==> src/rtl/lsu_mem_access_if.sv <==
// Data-memory bus between the load/store unit and memory.
// One request is outstanding at a time. mem_req is held high until mem_ack
// arrives or the LSU gives up on the access. mem_rdata is valid in the
// same cycle as mem_ack.
//   master : LSU side. It drives the request, write enable, address, strobes
//            and write data, and receives ack and read data.
//   slave  : memory side.
interface lsu_mem_access_if #(
  parameter int ADDR_W = 32
);
  logic              mem_req;
  logic              mem_we;
  logic [ADDR_W-1:0] mem_addr;
  logic [3:0]        mem_wstrb;
  logic [31:0]       mem_wdata;
  logic              mem_ack;
  logic [31:0]       mem_rdata;

  modport master (
    output mem_req, mem_we, mem_addr, mem_wstrb, mem_wdata,
    input  mem_ack, mem_rdata
  );

  modport slave (
    input  mem_req, mem_we, mem_addr, mem_wstrb, mem_wdata,
    output mem_ack, mem_rdata
  );
endinterface

==> src/rtl/lsu_mem_access.sv <==
// Load/store unit placed after the execute stage.
// It takes one memory operation at a time: the effective address, the store
// data and a width/sign code. It runs a single bus access through the bus
// interface and returns either an extended load result or a store completion
// on the writeback port.
// Ports:
//   clk, rst_n        : clock and synchronous active-low reset
//   req_valid/ready   : operation handshake. req_ready is high only in IDLE.
//   rmem, wmem        : load / store select
//   funct3            : 000 B, 001 H, 010 W, 100 BU, 101 HU
//   addr, wdata       : effective address and store data
//   rd_addr           : load destination register
//   bus               : data-memory bus (master side)
//   wb_*              : one-cycle completion pulse with result
//   stall             : req_valid held off by a busy LSU (combinational)
//   exc_misalign      : pulse for a misaligned or illegal operation
//   exc_bus           : pulse when the bus access times out
module lsu_mem_access #(
  parameter int TIMEOUT = 16,
  parameter int ADDR_W  = 32
) (
  input  logic              clk,
  input  logic              rst_n,
  input  logic              req_valid,
  output logic              req_ready,
  input  logic              rmem,
  input  logic              wmem,
  input  logic [2:0]        funct3,
  input  logic [ADDR_W-1:0] addr,
  input  logic [31:0]       wdata,
  input  logic [4:0]        rd_addr,
  lsu_mem_access_if.master  bus,
  output logic              wb_valid,
  output logic              wb_we,
  output logic [4:0]        wb_rd,
  output logic [31:0]       wb_data,
  output logic              stall,
  output logic              exc_misalign,
  output logic              exc_bus
);

  localparam int CNT_W = (TIMEOUT > 2) ? $clog2(TIMEOUT) : 1;

  typedef enum logic [1:0] {IDLE, BUSY, DONE} state_t;

  state_t            state_reg, state_next;
  logic [CNT_W-1:0]  cnt_reg, cnt_next;

  // Operation fields captured at accept and used when the access completes.
  logic              rmem_reg, rmem_next;
  logic [2:0]        funct3_reg, funct3_next;
  logic [1:0]        off_reg, off_next;
  logic [4:0]        rd_reg, rd_next;

  logic              mem_req_reg, mem_req_next;
  logic              mem_we_reg, mem_we_next;
  logic [ADDR_W-1:0] mem_addr_reg, mem_addr_next;
  logic [3:0]        mem_wstrb_reg, mem_wstrb_next;
  logic [31:0]       mem_wdata_reg, mem_wdata_next;

  logic              wb_valid_reg, wb_valid_next;
  logic              wb_we_reg, wb_we_next;
  logic [4:0]        wb_rd_reg, wb_rd_next;
  logic [31:0]       wb_data_reg, wb_data_next;
  logic              exc_misalign_reg, exc_misalign_next;
  logic              exc_bus_reg, exc_bus_next;

  // An operation is rejected for any of these reasons: it is neither a load
  // nor a store, or it is both; it uses a reserved width code; it is a store
  // with an unsigned width code; or its address is not aligned to its size.
  logic op_illegal;
  logic op_misalign;
  logic op_reject;

  assign op_illegal  = (rmem == wmem) || (funct3 == 3'b011) ||
                       (funct3[2:1] == 2'b11) || (wmem && funct3[2]);
  assign op_misalign = ((funct3[1:0] == 2'b01) && addr[0]) ||
                       ((funct3[1:0] == 2'b10) && (addr[1:0] != 2'b00));
  assign op_reject   = op_illegal || op_misalign;

  // Store data is copied into every byte lane. The memory only writes the
  // lanes that the strobes select, so the replication is harmless.
  logic [3:0][7:0] st_lane;
  logic [31:0]     st_data;
  logic [3:0]      st_strb;

  for (genvar gi = 0; gi < 4; gi++) begin : g_st_lane
    always_comb begin
      case (funct3[1:0])
        2'b00:   st_lane[gi] = wdata[7:0];
        2'b01:   st_lane[gi] = wdata[8*(gi%2) +: 8];
        default: st_lane[gi] = wdata[8*gi +: 8];
      endcase
    end
  end
  assign st_data = st_lane;

  always_comb begin
    case (funct3[1:0])
      2'b00:   st_strb = 4'b0001 << addr[1:0];
      2'b01:   st_strb = 4'b0011 << addr[1:0];
      default: st_strb = 4'b1111;
    endcase
  end

  // Load result: bring the addressed byte or halfword down to bit 0, then
  // extend it.
  logic [31:0] ld_shift;
  logic [31:0] ld_data;

  assign ld_shift = bus.mem_rdata >> {off_reg, 3'b000};

  always_comb begin
    case (funct3_reg)
      3'b000:  ld_data = {{24{ld_shift[7]}}, ld_shift[7:0]};
      3'b001:  ld_data = {{16{ld_shift[15]}}, ld_shift[15:0]};
      3'b100:  ld_data = {24'd0, ld_shift[7:0]};
      3'b101:  ld_data = {16'd0, ld_shift[15:0]};
      default: ld_data = ld_shift;
    endcase
  end

  always_comb begin
    state_next        = state_reg;
    cnt_next          = cnt_reg;
    rmem_next         = rmem_reg;
    funct3_next       = funct3_reg;
    off_next          = off_reg;
    rd_next           = rd_reg;
    mem_req_next      = mem_req_reg;
    mem_we_next       = mem_we_reg;
    mem_addr_next     = mem_addr_reg;
    mem_wstrb_next    = mem_wstrb_reg;
    mem_wdata_next    = mem_wdata_reg;
    wb_valid_next     = 1'b0;
    wb_we_next        = 1'b0;
    wb_rd_next        = wb_rd_reg;
    wb_data_next      = wb_data_reg;
    exc_misalign_next = 1'b0;
    exc_bus_next      = 1'b0;

    case (state_reg)
      IDLE: begin
        if (req_valid) begin
          if (op_reject) begin
            // Report the rejection on the writeback port without touching
            // the bus, so that the pipeline can retire the instruction.
            exc_misalign_next = 1'b1;
            wb_valid_next     = 1'b1;
            wb_rd_next        = rd_addr;
            wb_data_next      = 32'd0;
          end else begin
            rmem_next      = rmem;
            funct3_next    = funct3;
            off_next       = addr[1:0];
            rd_next        = rd_addr;
            mem_req_next   = 1'b1;
            mem_we_next    = wmem;
            mem_addr_next  = {addr[ADDR_W-1:2], 2'b00};
            mem_wstrb_next = wmem ? st_strb : 4'b0000;
            mem_wdata_next = st_data;
            cnt_next       = '0;
            state_next     = BUSY;
          end
        end
      end

      BUSY: begin
        // The ack is tested before the timeout. If both happen in the same
        // cycle, the access completes normally.
        if (bus.mem_ack) begin
          mem_req_next  = 1'b0;
          wb_valid_next = 1'b1;
          wb_we_next    = rmem_reg;
          wb_rd_next    = rd_reg;
          wb_data_next  = rmem_reg ? ld_data : 32'd0;
          state_next    = DONE;
        end else if (cnt_reg == CNT_W'(TIMEOUT - 1)) begin
          mem_req_next  = 1'b0;
          exc_bus_next  = 1'b1;
          wb_valid_next = 1'b1;
          wb_rd_next    = rd_reg;
          wb_data_next  = 32'd0;
          cnt_next      = '0;
          state_next    = IDLE;
        end else begin
          cnt_next = cnt_reg + CNT_W'(1);
        end
      end

      DONE: begin
        state_next = IDLE;
      end

      default: begin
        state_next = IDLE;
      end
    endcase
  end

  always_ff @(posedge clk) begin
    if (!rst_n) begin
      state_reg        <= IDLE;
      cnt_reg          <= '0;
      rmem_reg         <= 1'b0;
      funct3_reg       <= 3'd0;
      off_reg          <= 2'd0;
      rd_reg           <= 5'd0;
      mem_req_reg      <= 1'b0;
      mem_we_reg       <= 1'b0;
      mem_addr_reg     <= '0;
      mem_wstrb_reg    <= 4'd0;
      mem_wdata_reg    <= 32'd0;
      wb_valid_reg     <= 1'b0;
      wb_we_reg        <= 1'b0;
      wb_rd_reg        <= 5'd0;
      wb_data_reg      <= 32'd0;
      exc_misalign_reg <= 1'b0;
      exc_bus_reg      <= 1'b0;
    end else begin
      state_reg        <= state_next;
      cnt_reg          <= cnt_next;
      rmem_reg         <= rmem_next;
      funct3_reg       <= funct3_next;
      off_reg          <= off_next;
      rd_reg           <= rd_next;
      mem_req_reg      <= mem_req_next;
      mem_we_reg       <= mem_we_next;
      mem_addr_reg     <= mem_addr_next;
      mem_wstrb_reg    <= mem_wstrb_next;
      mem_wdata_reg    <= mem_wdata_next;
      wb_valid_reg     <= wb_valid_next;
      wb_we_reg        <= wb_we_next;
      wb_rd_reg        <= wb_rd_next;
      wb_data_reg      <= wb_data_next;
      exc_misalign_reg <= exc_misalign_next;
      exc_bus_reg      <= exc_bus_next;
    end
  end

  assign req_ready     = (state_reg == IDLE);
  assign stall         = req_valid && !req_ready;
  assign bus.mem_req   = mem_req_reg;
  assign bus.mem_we    = mem_we_reg;
  assign bus.mem_addr  = mem_addr_reg;
  assign bus.mem_wstrb = mem_wstrb_reg;
  assign bus.mem_wdata = mem_wdata_reg;
  assign wb_valid      = wb_valid_reg;
  assign wb_we         = wb_we_reg;
  assign wb_rd         = wb_rd_reg;
  assign wb_data       = wb_data_reg;
  assign exc_misalign  = exc_misalign_reg;
  assign exc_bus       = exc_bus_reg;

endmodule
==> src/flat_wrapper.sv <==
// flat-port wrapper written by rule: the top's interface ports become plain ports
module lsu_mem_access_flat 
#(
  parameter int TIMEOUT = 16,
  parameter int ADDR_W  = 32
)
  (clk, rst_n, req_valid, req_ready, rmem, wmem, funct3, addr, wdata, rd_addr, wb_valid, wb_we, wb_rd, wb_data, stall, exc_misalign, exc_bus, bus_mem_req, bus_mem_we, bus_mem_addr, bus_mem_wstrb, bus_mem_wdata, bus_mem_ack, bus_mem_rdata);
  lsu_mem_access_if #(.ADDR_W(ADDR_W)) bus_i ();
  input  logic clk;
  input  logic rst_n;
  input  logic req_valid;
  output logic req_ready;
  input  logic rmem;
  input  logic wmem;
  input  logic [2:0] funct3;
  input  logic [ADDR_W-1:0] addr;
  input  logic [31:0] wdata;
  input  logic [4:0] rd_addr;
  output logic wb_valid;
  output logic wb_we;
  output logic [4:0] wb_rd;
  output logic [31:0] wb_data;
  output logic stall;
  output logic exc_misalign;
  output logic exc_bus;
  output wire logic [$bits(bus_i.mem_req)-1:0] bus_mem_req;
  output wire logic [$bits(bus_i.mem_we)-1:0] bus_mem_we;
  output wire logic [$bits(bus_i.mem_addr)-1:0] bus_mem_addr;
  output wire logic [$bits(bus_i.mem_wstrb)-1:0] bus_mem_wstrb;
  output wire logic [$bits(bus_i.mem_wdata)-1:0] bus_mem_wdata;
  input wire logic [$bits(bus_i.mem_ack)-1:0] bus_mem_ack;
  input wire logic [$bits(bus_i.mem_rdata)-1:0] bus_mem_rdata;
  assign bus_mem_req = bus_i.mem_req;
  assign bus_mem_we = bus_i.mem_we;
  assign bus_mem_addr = bus_i.mem_addr;
  assign bus_mem_wstrb = bus_i.mem_wstrb;
  assign bus_mem_wdata = bus_i.mem_wdata;
  assign bus_i.mem_ack = bus_mem_ack;
  assign bus_i.mem_rdata = bus_mem_rdata;
  lsu_mem_access #(.TIMEOUT(TIMEOUT), .ADDR_W(ADDR_W)) u_core (.clk(clk), .rst_n(rst_n), .req_valid(req_valid), .req_ready(req_ready), .rmem(rmem), .wmem(wmem), .funct3(funct3), .addr(addr), .wdata(wdata), .rd_addr(rd_addr), .bus(bus_i), .wb_valid(wb_valid), .wb_we(wb_we), .wb_rd(wb_rd), .wb_data(wb_data), .stall(stall), .exc_misalign(exc_misalign), .exc_bus(exc_bus));
endmodule
==> config.mk <==
export PLATFORM = ihp-sg13g2
export DESIGN_NAME = lsu_mem_access_flat
export DESIGN_NICKNAME = d
export VERILOG_FILES = /design/src/rtl/lsu_mem_access_if.sv /design/src/rtl/lsu_mem_access.sv /design/src/flat_wrapper.sv
export SDC_FILE = /design/constraint.sdc
export NUM_CORES = 1
export LEC_CHECK = 0
export ABC_AREA = 1
export BUFFER_PORTS_ARGS = -buffer_cell sg13g2_buf_2
export CORE_MARGIN = 20
export CORE_UTILIZATION = 35
export DETAILED_ROUTE_END_ITERATION = 12
export SKIP_CTS_REPAIR_TIMING = 1
export SLEW_MARGIN = 20
export SYNTH_ARGS = -nofsm -noshare
export SYNTH_HDL_FRONTEND = slang
export SYNTH_SLANG_ARGS = --single-unit
==> constraint.sdc <==
create_clock -name clk -period 2 [get_ports clk]
set_input_delay 0.1 -clock clk [delete_from_list [all_inputs] [get_ports clk]]
set_output_delay 0.1 -clock clk [all_outputs]
set_load 0.03 [all_outputs]
==> results of run 1 <==
worst max-delay path, delay by kind of cell, from the launching register on:
| kind | cells | cell delay (ns) |
|---|---|---|
| buffers and inverters | 2 | 0.34 |
| DFF | 1 | 0.19 |
| and+or+nand+nor | 4 | 0.27 |
| AOI/OAI and AO/OA | 2 | 0.59 |
path summary, 6_finish.rpt:
| check | startpoint | end | slack (ns) | cells past startpoint |
|---|---|---|---|---|
| worst max-delay path | u_core.cnt_reg[0]$_SDFFE_PN0P_ | u_core.wb_data[30]$_SDFFE_PN0P_ | 0.47 | 8 |
| worst min-delay path | wdata[18] | u_core.bus.mem_wdata[18]$_SDFFE_PN0P_ | 0.01 | 5 |
| worst max register to register | u_core.cnt_reg[0]$_SDFFE_PN0P_ | u_core.wb_data[30]$_SDFFE_PN0P_ | 0.47 | 8 |
| worst min register to register | u_core.bus.mem_addr[22]$_SDFFE_PN0P_ | u_core.bus.mem_addr[22]$_SDFFE_PN0P_ | 0.28 | 2 |
report_power, final:
group          internal [mW]  switching (mW)
logic                  0.268           0.404
clock network           2.37           0.958
registers               3.53          0.0307
total                   6.17            1.39
stage by stage:
stage / power (mW) / hold slack, ns / worst slack [ns] / utilization (%)
global placement: 4.192 / 0.2747 / 0.5636 / 44.44
finish: 7.564 / 0.01073 / 0.4734 / 51.27
detailed placement: 4.198 / 0.2772 / 0.5069 / 44.44
global route: 7.825 / 0.002612 / 0.2952 / 51.27
CTS: 7.559 / -0.08698 / 0.4907 / 48.94
floorplan: 3.981 / 0.2041 / 1.017 / -
routing by layer:
layer	share of wire (%)	vias to the layer above	GRT usage [%]
Metal1	-	3640	-
Metal2	53	3000	19.64
Metal3	43	143	12.83
Metal4	3.5	2	0.3684
Metal5	0.14	-	0
cell type report:
| cell class | count | area, µm² |
|---|---|---|
| clock buffers | 49 | 1504 |
| inverters | 97 | 542.5 |
| tie cells | 128 | 929.0 |
| clock inverters | 2 | 10.89 |
| repair buffers | 357 | 3449 |
| fillers | 1995 | 16430 |
| flip-flops and latches | 126 | 6173 |
| multi-input cells | 548 | 4670 |
cells in the mapped netlist (2+ instances only):
master | count | area (µm²)
nor2_1 | 53 | 384.7
buf_1 | 19 | 137.9
nand2_1 | 131 | 950.7
inv_4 | 2 | 21.77
inv_1 | 93 | 506.2
nor2_2 | 6 | 65.32
a22oi_1 | 3 | 32.55
nand3_1 | 82 | 743.9
nor2b_1 | 14 | 127.0
nor3_1 | 7 | 63.50
a21oi_1 | 140 | 1270
buf_2 | 19 | 172.4
nand2b_1 | 16 | 145.2
inv_2 | 2 | 14.52
buf_8 | 8 | 188.7
buf_4 | 18 | 261.3
o21ai_1 | 91 | 825.6
dfrbpq_1 | 126 | 6173
cell families (layout without fill, tap and decap cells):
logic type	after synthesis	after routing
XOR/XNOR	1	1
other	2	128
flip-flops	126	126
AND/OR/NAND/NOR	313	313
buffers and inverters	161	505
AO/OA/AOI/OAI	234	234
==> metrics.md, run 1 <==
| Metric | Value |
|---|---|
| Tmin final | `1.527 ns` |
| Routed WL | `31850 µm` |
| Actual slew at the worst max-slew pin | `~0.63 ns` |
| Number of port buffers | `220` |
| P&R area growth vs syn | `42.09%` |
| Fmax | `0.6550 GHz` |
| Pins over their fanout limit | `1` |
| Routed length on Metal3 | `between 10000 and 15000 µm` |
| Share of layout cells above drive strength 1 | `21.88%` |
| Post-synthesis xor/xnor area fraction | `less than 1%` |
| Residual DRC count | `0` |
| Worst-skew pair later-pin latency | `roughly 0.37 ns` |
| # clock sinks | `about 130` |
| Num CTS Buffers | `~50` |
| Tcrit/Tclk final | `roughly three quarters` |
| Mux share of post-synthesis cell area | `0%` |
| Chip Height | `roughly 230 µm` |
| Root Buffer | `buf_8` |
| Worst-path fanout max | `8` |
| WL Metal4 | `1113 µm` |
| Status | `complete, but fails checks` |
| Final hold vios | `0` |
| Cells after Synth | `between 800 and 900` |
| Commonest non-fill, non-tap cell in the layout | `buf_2` |
| Post-DP HPWL | `~25000 µm` |
| Critical Path AT | `approximately 1.8 ns` |
| Clock transition at path regs | `roughly 0.020 ns` |
| Largest net degree at the start of global routing | `17` |
| Most frequent cells in the layout | `224 x buf_2, 140 x a21oi_1, 131 x nand2_1, 126 x dfrbpq_1, 126 x tiehi` |
| Number of register bits inferred by synthesis | `between 100 and 150` |
| CTS H-tree depth | `5` |
| Die area | `51250 µm²` |
| Worst Hold Class | `input port to flop` |
| Initial Util | `around 36%` |
| DR iter-0 viols | `360` |
| Via Count | `6785` |
| Clock Skews | `between 0.007 and 0.008 ns` |
| Final setup violation count | `0` |
| Worst path max stage delay | `approximately 0.50 ns` |
| Die X | `226.4 µm` |
| FP Rows | `48` |
| Vias in the first global route | `roughly 6700` |
| Placer Congestion | `0.5765` |
| Overflow after GRT | `0` |
| Cell Chain, Critical Path | `nand2_1, inv_1, nand2_1, nor2b_1, o21ai_1, buf_1, nand3_1, a21oi_1` |
| CTS tree | `done` |
| Max-slew headroom | `74.71%` |
| Worst VDD drop | `6.675 mV` |
| Register area share after synthesis | `between 50% and 60%` |
| CTS Buffer Depth | `3` |
| # IOs | `approximately 220` |
| Wire length per cell | `approximately 24 µm` |
| WL Metal2 | `16910 µm` |
| GR Util All Layers | `8.014%` |
| Non-Filler Instances | `1307` |
| Fin area | `~17000 µm²` |
| Main flop type after synthesis | `dfrbpq_1` |
| DR pass1 iterations | `4` |
| Worst Setup End Kind | `flop` |
| Placeable Area | `33700 µm²` |
| Post-synth cell types | `25` |
| Drt via density | `just over 5` |
| Final ANT Viol Nets | `0` |
| Post-synthesis simple-gate area fraction | `~21%` |
| Slew Limit Fails | `0` |
| Max-cap violations | `0` |
| Worst path most repeated cell | `nand2_1` |
| Total negative slack | `0 ns` |
| Cell Area, Placed | `14980 µm²` |
| Placed cells | `roughly 1200` |
| Diode count | `0` |
| Critical path class | `flop to flop` |
| Crit-path slowest cell | `o21ai_1` |
| Power per cell area | `~440 nW/µm²` |
| Crit path launch type | `flop` |
| Initial antenna violation count | `0` |
| Well Taps | `0` |
| RSZ-0062 raised after global routing | `no` |
| First-pass GRT wire length | `roughly 46000 µm` |
| Combinational family with the most area after synthesis | `simple AND/OR/NAND/NOR gates` |
| Leakage | `~1100 nW` |
| Worst Path Required | `between 2 and 2.5 ns` |
| Post-synthesis compound-gate area fraction | `17.50%` |
| Yosys warning total | `1` |
| Synth Cell Area | `12160 µm²` |
| Nets | `about 1400` |
| Failing checks | `max-fanout violations` |
| Synth Area per Inst | `between 10 and 15 µm²` |
No activity file was read; power rests on OpenSTA's default activity.
==> run 2, diff against run 1 <==
- clock period: 2 -> 1.3 ns (I/O delays scaled with it)
==> run 2 against run 1 <==
Net effect: the flow still finishes with violations (max-fanout violations); routed wire length is 3.5% higher; sequential cell count stayed put; clock-buffer cell count stayed put; setup slack worse by 0.40 ns; clock skew is 0.0068 ns higher; cell area is 3.2% higher; power is 55% higher; clock power is 54% higher; critical path depth is 1 higher; die area stayed put; combinational power is 68% higher; critical endpoint is now u_core.bus.mem_addr[25]$_SDFFE_PN0P_; largest cell class unchanged.
==> metrics.md, run 2 (same netlist as run 1, synthesis figures left out) <==
| Metric | Value |
|---|---|
| Status | `complete, but fails checks` |
| Failing checks | `max-fanout violations` |
| Slew Limit Fails | `0 (unchanged)` |
| Wire length per cell | `24.61 µm (+0.97%)` |
| P&R area growth vs syn | `46.61%` |
| Worst-path fanout max | `8 (unchanged)` |
| # clock sinks | `126 (unchanged)` |
| DR pass1 iterations | `4 (unchanged)` |
| Commonest non-fill, non-tap cell in the layout | `buf_2` |
| Final ANT Viol Nets | `0 (unchanged)` |
| Drt via density | `5.272 (+1.5%)` |
| Tmin final | `1.224 ns (-0.3028 ns)` |
| Num CTS Buffers | `49 (unchanged)` |
| Worst-skew pair later-pin latency | `0.37 ns (about the same)` |
| Pins over their fanout limit | `1 (unchanged)` |
| Total power | `11.74 mW (+55%)` |
| Total negative slack | `0 ns (unchanged)` |
| Worst path max stage delay | `0.18 ns (-0.32 ns)` |
| Fmax | `0.8171 GHz (+25%)` |
| Nets | `1450 (+2.3%)` |
| First-pass GRT wire length | `47320 µm (+2.6%)` |
| Root Buffer | `buf_8` |
| Max-slew headroom | `88.96% (+14 points)` |
| Placer Congestion | `0.5737 (-0.49%)` |
| Worst VDD drop | `16.64 mV (+150%)` |
| # IOs | `223 (unchanged)` |
| Clock Skews | `0.01406 ns (+0.006800 ns)` |
| Max-cap violations | `0 (unchanged)` |
| Residual DRC count | `0 (unchanged)` |
| Leakage | `1111 nW (-1.6%)` |
| Metal4 usage | `0.2484% (-0.12 points)` |
| Placeable Area | `33700 µm² (unchanged)` |
| DR iter-0 viols | `378 (+5.0%)` |
| Via Count | `7064 (+4.1%)` |
| Post-DP HPWL | `25700 µm (+1.4%)` |
| Busiest grt layer | `Metal2` |
| Critical path class | `flop to flop` |
| DP Worst Slack | `0.03322 ns (-0.4737 ns)` |
| Initial Util | `36.08% (unchanged)` |
| Util after Layout | `52.90% (+1.6 points)` |
| Well Taps | `0 (unchanged)` |
| Worst Setup End Kind | `flop` |
| Vias in the first global route | `6867 (+2.2%)` |
| Cell Chain, Critical Path | `inv_1, nand2_1, nor2_1, nand4_1, buf_4, buf_1, buf_2, o21ai_1, a21oi_1` |
| Number of port buffers | `220 (unchanged)` |
| Die X | `226.4 µm (unchanged)` |
| Routed WL | `32970 µm (+3.5%)` |
| Clock transition at path regs | `0.02 ns (about the same)` |
| Worst Path Required | `1.54 ns (-0.69 ns)` |
| CTS H-tree depth | `5 (unchanged)` |
| CTS tree | `done` |
| Final worst slack | `0.07620 ns (-0.3972 ns)` |
| Largest net degree at the start of global routing | `17 (unchanged)` |
| Actual slew at the worst max-slew pin | `0.2768 ns (-0.3574 ns)` |
| Diode count | `0 (unchanged)` |
| Overflow after GRT | `0 (unchanged)` |
| Final setup violation count | `0 (unchanged)` |
| GRT Metal2 Usage | `20.34% (+0.70 points)` |
| Crit path launch type | `flop` |
| Chip Height | `226.4 µm (unchanged)` |
| Cell family with most CP delay | `buffers and inverters` |
| GR Util Metal3 | `13.00% (+0.17 points)` |
| Initial antenna violation count | `0 (unchanged)` |
| GR Util All Layers | `8.191% (+0.18 points)` |
| Crit-path slowest cell | `dfrbpq_1` |
| Final hold vios | `0 (unchanged)` |
| Critical Path AT | `1.46 ns (-0.30 ns)` |
| Share of layout cells above drive strength 1 | `23.88% (+2.0 points)` |
| Most frequent cells in the layout | `248 x buf_2, 140 x a21oi_1, 131 x nand2_1, 126 x dfrbpq_1, 126 x tiehi` |
| Power per cell area | `658.3 nW/µm² (+50%)` |
| CTS Buffer Depth | `3 (unchanged)` |
| Die area | `51250 µm² (unchanged)` |
| Worst Hold Class | `input port to flop` |
| Tcrit/Tclk final | `94.14% (+18 points)` |
| WP buf/inv | `4 (+2)` |
| FP Rows | `48 (unchanged)` |
run 2: cell types whose count changed in the layout (fill, tap and decap cells not counted), sizes merged:
cell / delta
dlygate4sd3: +17
buf: +16
run 2: cell type report:
class,count,area (µm²)
tie,128,929.0
fill,1944,15880
sequential,126,6173
inverter,97,544.3
multi-input combinational,548,4670
timing repair buffer,390,3997
clock inverter,2,10.89
clock buffer,49,1504
run 2: metal layers:
metal / wire length, µm / part of all wire [%]
Metal5: 0 / 0
Metal4: 1542 / 4.7
Metal3: 14210 / 43
Metal2: 17220 / 52
run 2: worst min-delay path, cell delays in order:
cell	delay, ns
buf_2	0.08
inv_2	0.06
o21ai_1	0.06
nand2_1	0.04
nand2_1	0.04
run 2: path summary, 6_finish.rpt:
| path | start | to | slack, ns | cells past startpoint |
|---|---|---|---|---|
| max reg2reg | u_core.state_reg[1]$_SDFFE_PN0P_ | u_core.bus.mem_addr[25]$_SDFFE_PN0P_ | 0.08 | 9 |
| min reg2reg | u_core.bus.mem_addr[4]$_SDFFE_PN0P_ | u_core.bus.mem_addr[4]$_SDFFE_PN0P_ | 0.28 | 2 |
| min | funct3[1] | u_core.bus.mem_wstrb[3]$_SDFFE_PN0P_ | 0.01 | 5 |
| max | u_core.state_reg[1]$_SDFFE_PN0P_ | u_core.bus.mem_addr[25]$_SDFFE_PN0P_ | 0.08 | 9 |
run 2: metrics by stage:
stage	hold WS [ns]	area (µm²)	instances
floorplan	0.1691	13070	963
global route	-0.02677	17830	1340
detailed placement	0.2736	15210	1222
global placement	0.2705	15210	1222
CTS	-0.1205	16720	1273
finish	0.009865	17830	1340
run 2: power breakdown:
group	internal [mW]	total, mW	switching, mW
Clock	3.65	5.13	1.48
Sequential	5.43	5.48	0.0469
Combinational	0.481	1.13	0.645
==> run 3, diff against run 2 <==
==> constraint.sdc (replaced) <==
create_clock -name clk -period 1.3 [get_ports clk]
set_input_delay 0.26 -clock clk [delete_from_list [all_inputs] [get_ports clk]]
set_output_delay 0.26 -clock clk [all_outputs]
set_load 0.03 [all_outputs]
==> run 3 against run 2 <==
Net effect: sequential share of layout area increased by 2.0 points; routed wire length decreased by 3.6%; clock power about the same; first-iteration DRC count decreased by 19%; the run still ends with max-fanout violations unresolved; highest routed layer unchanged.
==> metrics.md, run 3 (same netlist as run 1, synthesis figures left out) <==
| Metric | Value |
|---|---|
| Status | `complete, but fails checks` |
| Failing checks | `max-fanout violations` |
| WP buf/inv | `3 (-1)` |
| Final setup violation count | `0 (unchanged)` |
| Critical Path AT | `1.42 ns (-0.04 ns)` |
| Worst Path Required | `1.54 ns (about the same)` |
| Total power | `11.61 mW (-1.1%)` |
| Commonest non-fill, non-tap cell in the layout | `buf_2` |
| FP Rows | `48 (unchanged)` |
| Worst VDD drop | `10.16 mV (-39%)` |
| Initial antenna violation count | `0 (unchanged)` |
| Reg-to-reg setup timing slack | `0.12 ns (+0.04 ns)` |
| Worst Hold End | `u_core.bus.mem_addr[4]$_SDFFE_PN0P_` |
| R2R depth | `9 (unchanged)` |
| Worst Setup End Kind | `flop` |
| Vias in the first global route | `6864 (-0.044%)` |
| Max-slew headroom | `90.47% (+1.5 points)` |
| DR pass1 iterations | `4 (unchanged)` |
| Initial Util | `36.08% (unchanged)` |
| Slew Limit Fails | `0 (unchanged)` |
| Clock transition at path regs | `0.02 ns (about the same)` |
| CTS tree | `done` |
| Total negative slack | `0 ns (unchanged)` |
| CTS Buffer Depth | `3 (unchanged)` |
| Worst r2r dst | `u_core.wb_data[30]$_SDFFE_PN0P_` |
| Root Buffer | `buf_8` |
| Hold path cells | `3 (-2)` |
| RSZ-0062 raised after global routing | `no` |
| Worst-path fanout max | `8 (unchanged)` |
| Tmin final | `1.184 ns (-0.03991 ns)` |
| Worst Hold Class | `input port to flop` |
| Cell family with most CP delay | `simple AND/OR/NAND/NOR gates` |
| P&R area growth vs syn | `38.73%` |
| Number of port buffers | `220 (unchanged)` |
| CTS H-tree depth | `5 (unchanged)` |
| Post-DP HPWL | `26030 µm (+1.3%)` |
| Die X | `226.4 µm (unchanged)` |
| Final hold vios | `0 (unchanged)` |
| Wire length per cell | `24.71 µm (+0.44%)` |
| Hold_sp | `addr[4]` |
| Worst path max stage delay | `0.25 ns (+0.07 ns)` |
| Residual DRC count | `0 (unchanged)` |
| DR iter-0 viols | `305 (-19%)` |
| Cell Chain, Critical Path | `inv_4, nand2_1, nand3_1, nand3_1, buf_2, buf_1, nand3_1, nand2_1, a21oi_1` |
| Well Taps | `0 (unchanged)` |
| Tcrit/Tclk final | `91.07% (-3.1 points)` |
| Largest net degree at the start of global routing | `17 (unchanged)` |
| Diode count | `0 (unchanged)` |
| # IOs | `223 (unchanged)` |
| Crit-path slowest cell | `dfrbpq_1` |
| Placer Congestion | `0.5767 (+0.52%)` |
| Power per cell area | `688.0 nW/µm² (+4.5%)` |
| Via Count | `6744 (-4.5%)` |
| Crit path launch type | `flop` |
| Actual slew at the worst max-slew pin | `0.2391 ns (-0.03774 ns)` |
| Max-cap violations | `0 (unchanged)` |
| Share of layout cells above drive strength 1 | `24.18% (+0.30 points)` |
| First-pass GRT wire length | `47400 µm (+0.18%)` |
| Worst reg2reg path startpoint | `u_core.off_reg[0]$_SDFFE_PN0P_` |
| Chip Height | `226.4 µm (unchanged)` |
| Final ANT Viol Nets | `0 (unchanged)` |
| Leakage | `1146 nW (+3.1%)` |
| GR Util All Layers | `8.208% (+0.017 points)` |
| Most frequent cells in the layout | `232 x buf_2, 140 x a21oi_1, 130 x nand2_1, 126 x dfrbpq_1, 126 x tiehi` |
| Non-Filler Instances | `1286 (-4.0%)` |
| # clock sinks | `126 (unchanged)` |
| Fmax | `0.8447 GHz (+3.4%)` |
| Num CTS Buffers | `49 (unchanged)` |
| Nets | `1396 (-3.7%)` |
| Clock Skews | `0.005330 ns (-0.008730 ns)` |
| Drt via density | `5.244 (-0.52%)` |
| Placeable Area | `33700 µm² (unchanged)` |
| Worst path most repeated cell | `nand3_1` |
| Util after Layout | `50.05% (-2.8 points)` |
| Placed cells | `1234 (+0.98%)` |
| Pins over their fanout limit | `1 (unchanged)` |
| Overflow after GRT | `0 (unchanged)` |
| Worst-skew pair later-pin latency | `0.37 ns (about the same)` |
| Critical path class | `flop to flop` |
| Routed WL | `31780 µm (-3.6%)` |
| Die area | `51250 µm² (unchanged)` |
[run 3: changes by cell type in the layout (fill, tap and decap cells not counted), moves of 4 or more]
cell / delta
buf_4: +4
dlygate4sd3_1: -65
buf_1: +22
buf_2: -16
[run 3: worst max path at each step]
stage / startpoint / to / slack (ns) / cells after the start
detailed placement: funct3[1] / u_core.bus.mem_addr[18]$_SDFFE_PN0P_ / -0.04 / 11
global route: u_core.off_reg[0]$_SDFFE_PN0P_ / u_core.wb_data[30]$_SDFFE_PN0P_ / 0.001 / 9
global placement: funct3[1] / u_core.bus.mem_wdata[20]$_SDFFE_PN0P_ / -0.007 / 12
floorplan: funct3[1] / u_core.funct3_reg[1]$_SDFFE_PN0P_ / 0.22 / 10
CTS: u_core.state_reg[0]$_SDFFE_PN0P_ / u_core.bus.mem_addr[18]$_SDFFE_PN0P_ / 0.03 / 9
finish: u_core.off_reg[0]$_SDFFE_PN0P_ / u_core.wb_data[30]$_SDFFE_PN0P_ / 0.12 / 9
[run 3: area by class of cell]
cell class,count,area (µm²)
Timing Repair Buffer,336,3032
Fill cell,2032,16830
Clock buffer,49,1504
Tie cell,128,929.0
Clock inverter,2,10.89
Inverter,97,544.3
Sequential cell,126,6173
Multi-Input combinational cell,548,4678
[run 3: worst register-to-register path, delay by kind of cell (launching register included)]
kind	cells	stage delay [ns]
buffers and inverters	3	0.34
DFF	1	0.25
AOI/OAI and AO/OA	1	0.07
and+or+nand+nor	5	0.39
[run 3: through the flow]
step	instance area [µm²]	hold slack [ns]	setup WS (ns)
2_1_floorplan	13070	0.2662	0.2219
3_3_place_gp	15330	0.2744	-0.006916
3_5_place_dp	15330	0.2772	-0.04031
4_1_cts	16850	0.06808	0.02708
5_1_grt	16870	0.07140	0.001357
6_report	16870	0.09744	0.1161
[run 3: layer usage]
metal	vias up	part of all wire [%]	global-route usage, %	wire (µm)
Metal1	3603	-	-	-
Metal4	0	3.3	0.2998	1063
Metal5	-	0	0	0
Metal2	3003	53	20.51	16930
Metal3	138	43	12.89	13790
[run 3: power breakdown]
| part | internal [mW] | switching, mW |
|---|---|---|
| Combinational | 0.373 | 0.615 |
| Clock | 3.65 | 1.49 |
| Sequential | 5.43 | 0.0484 |
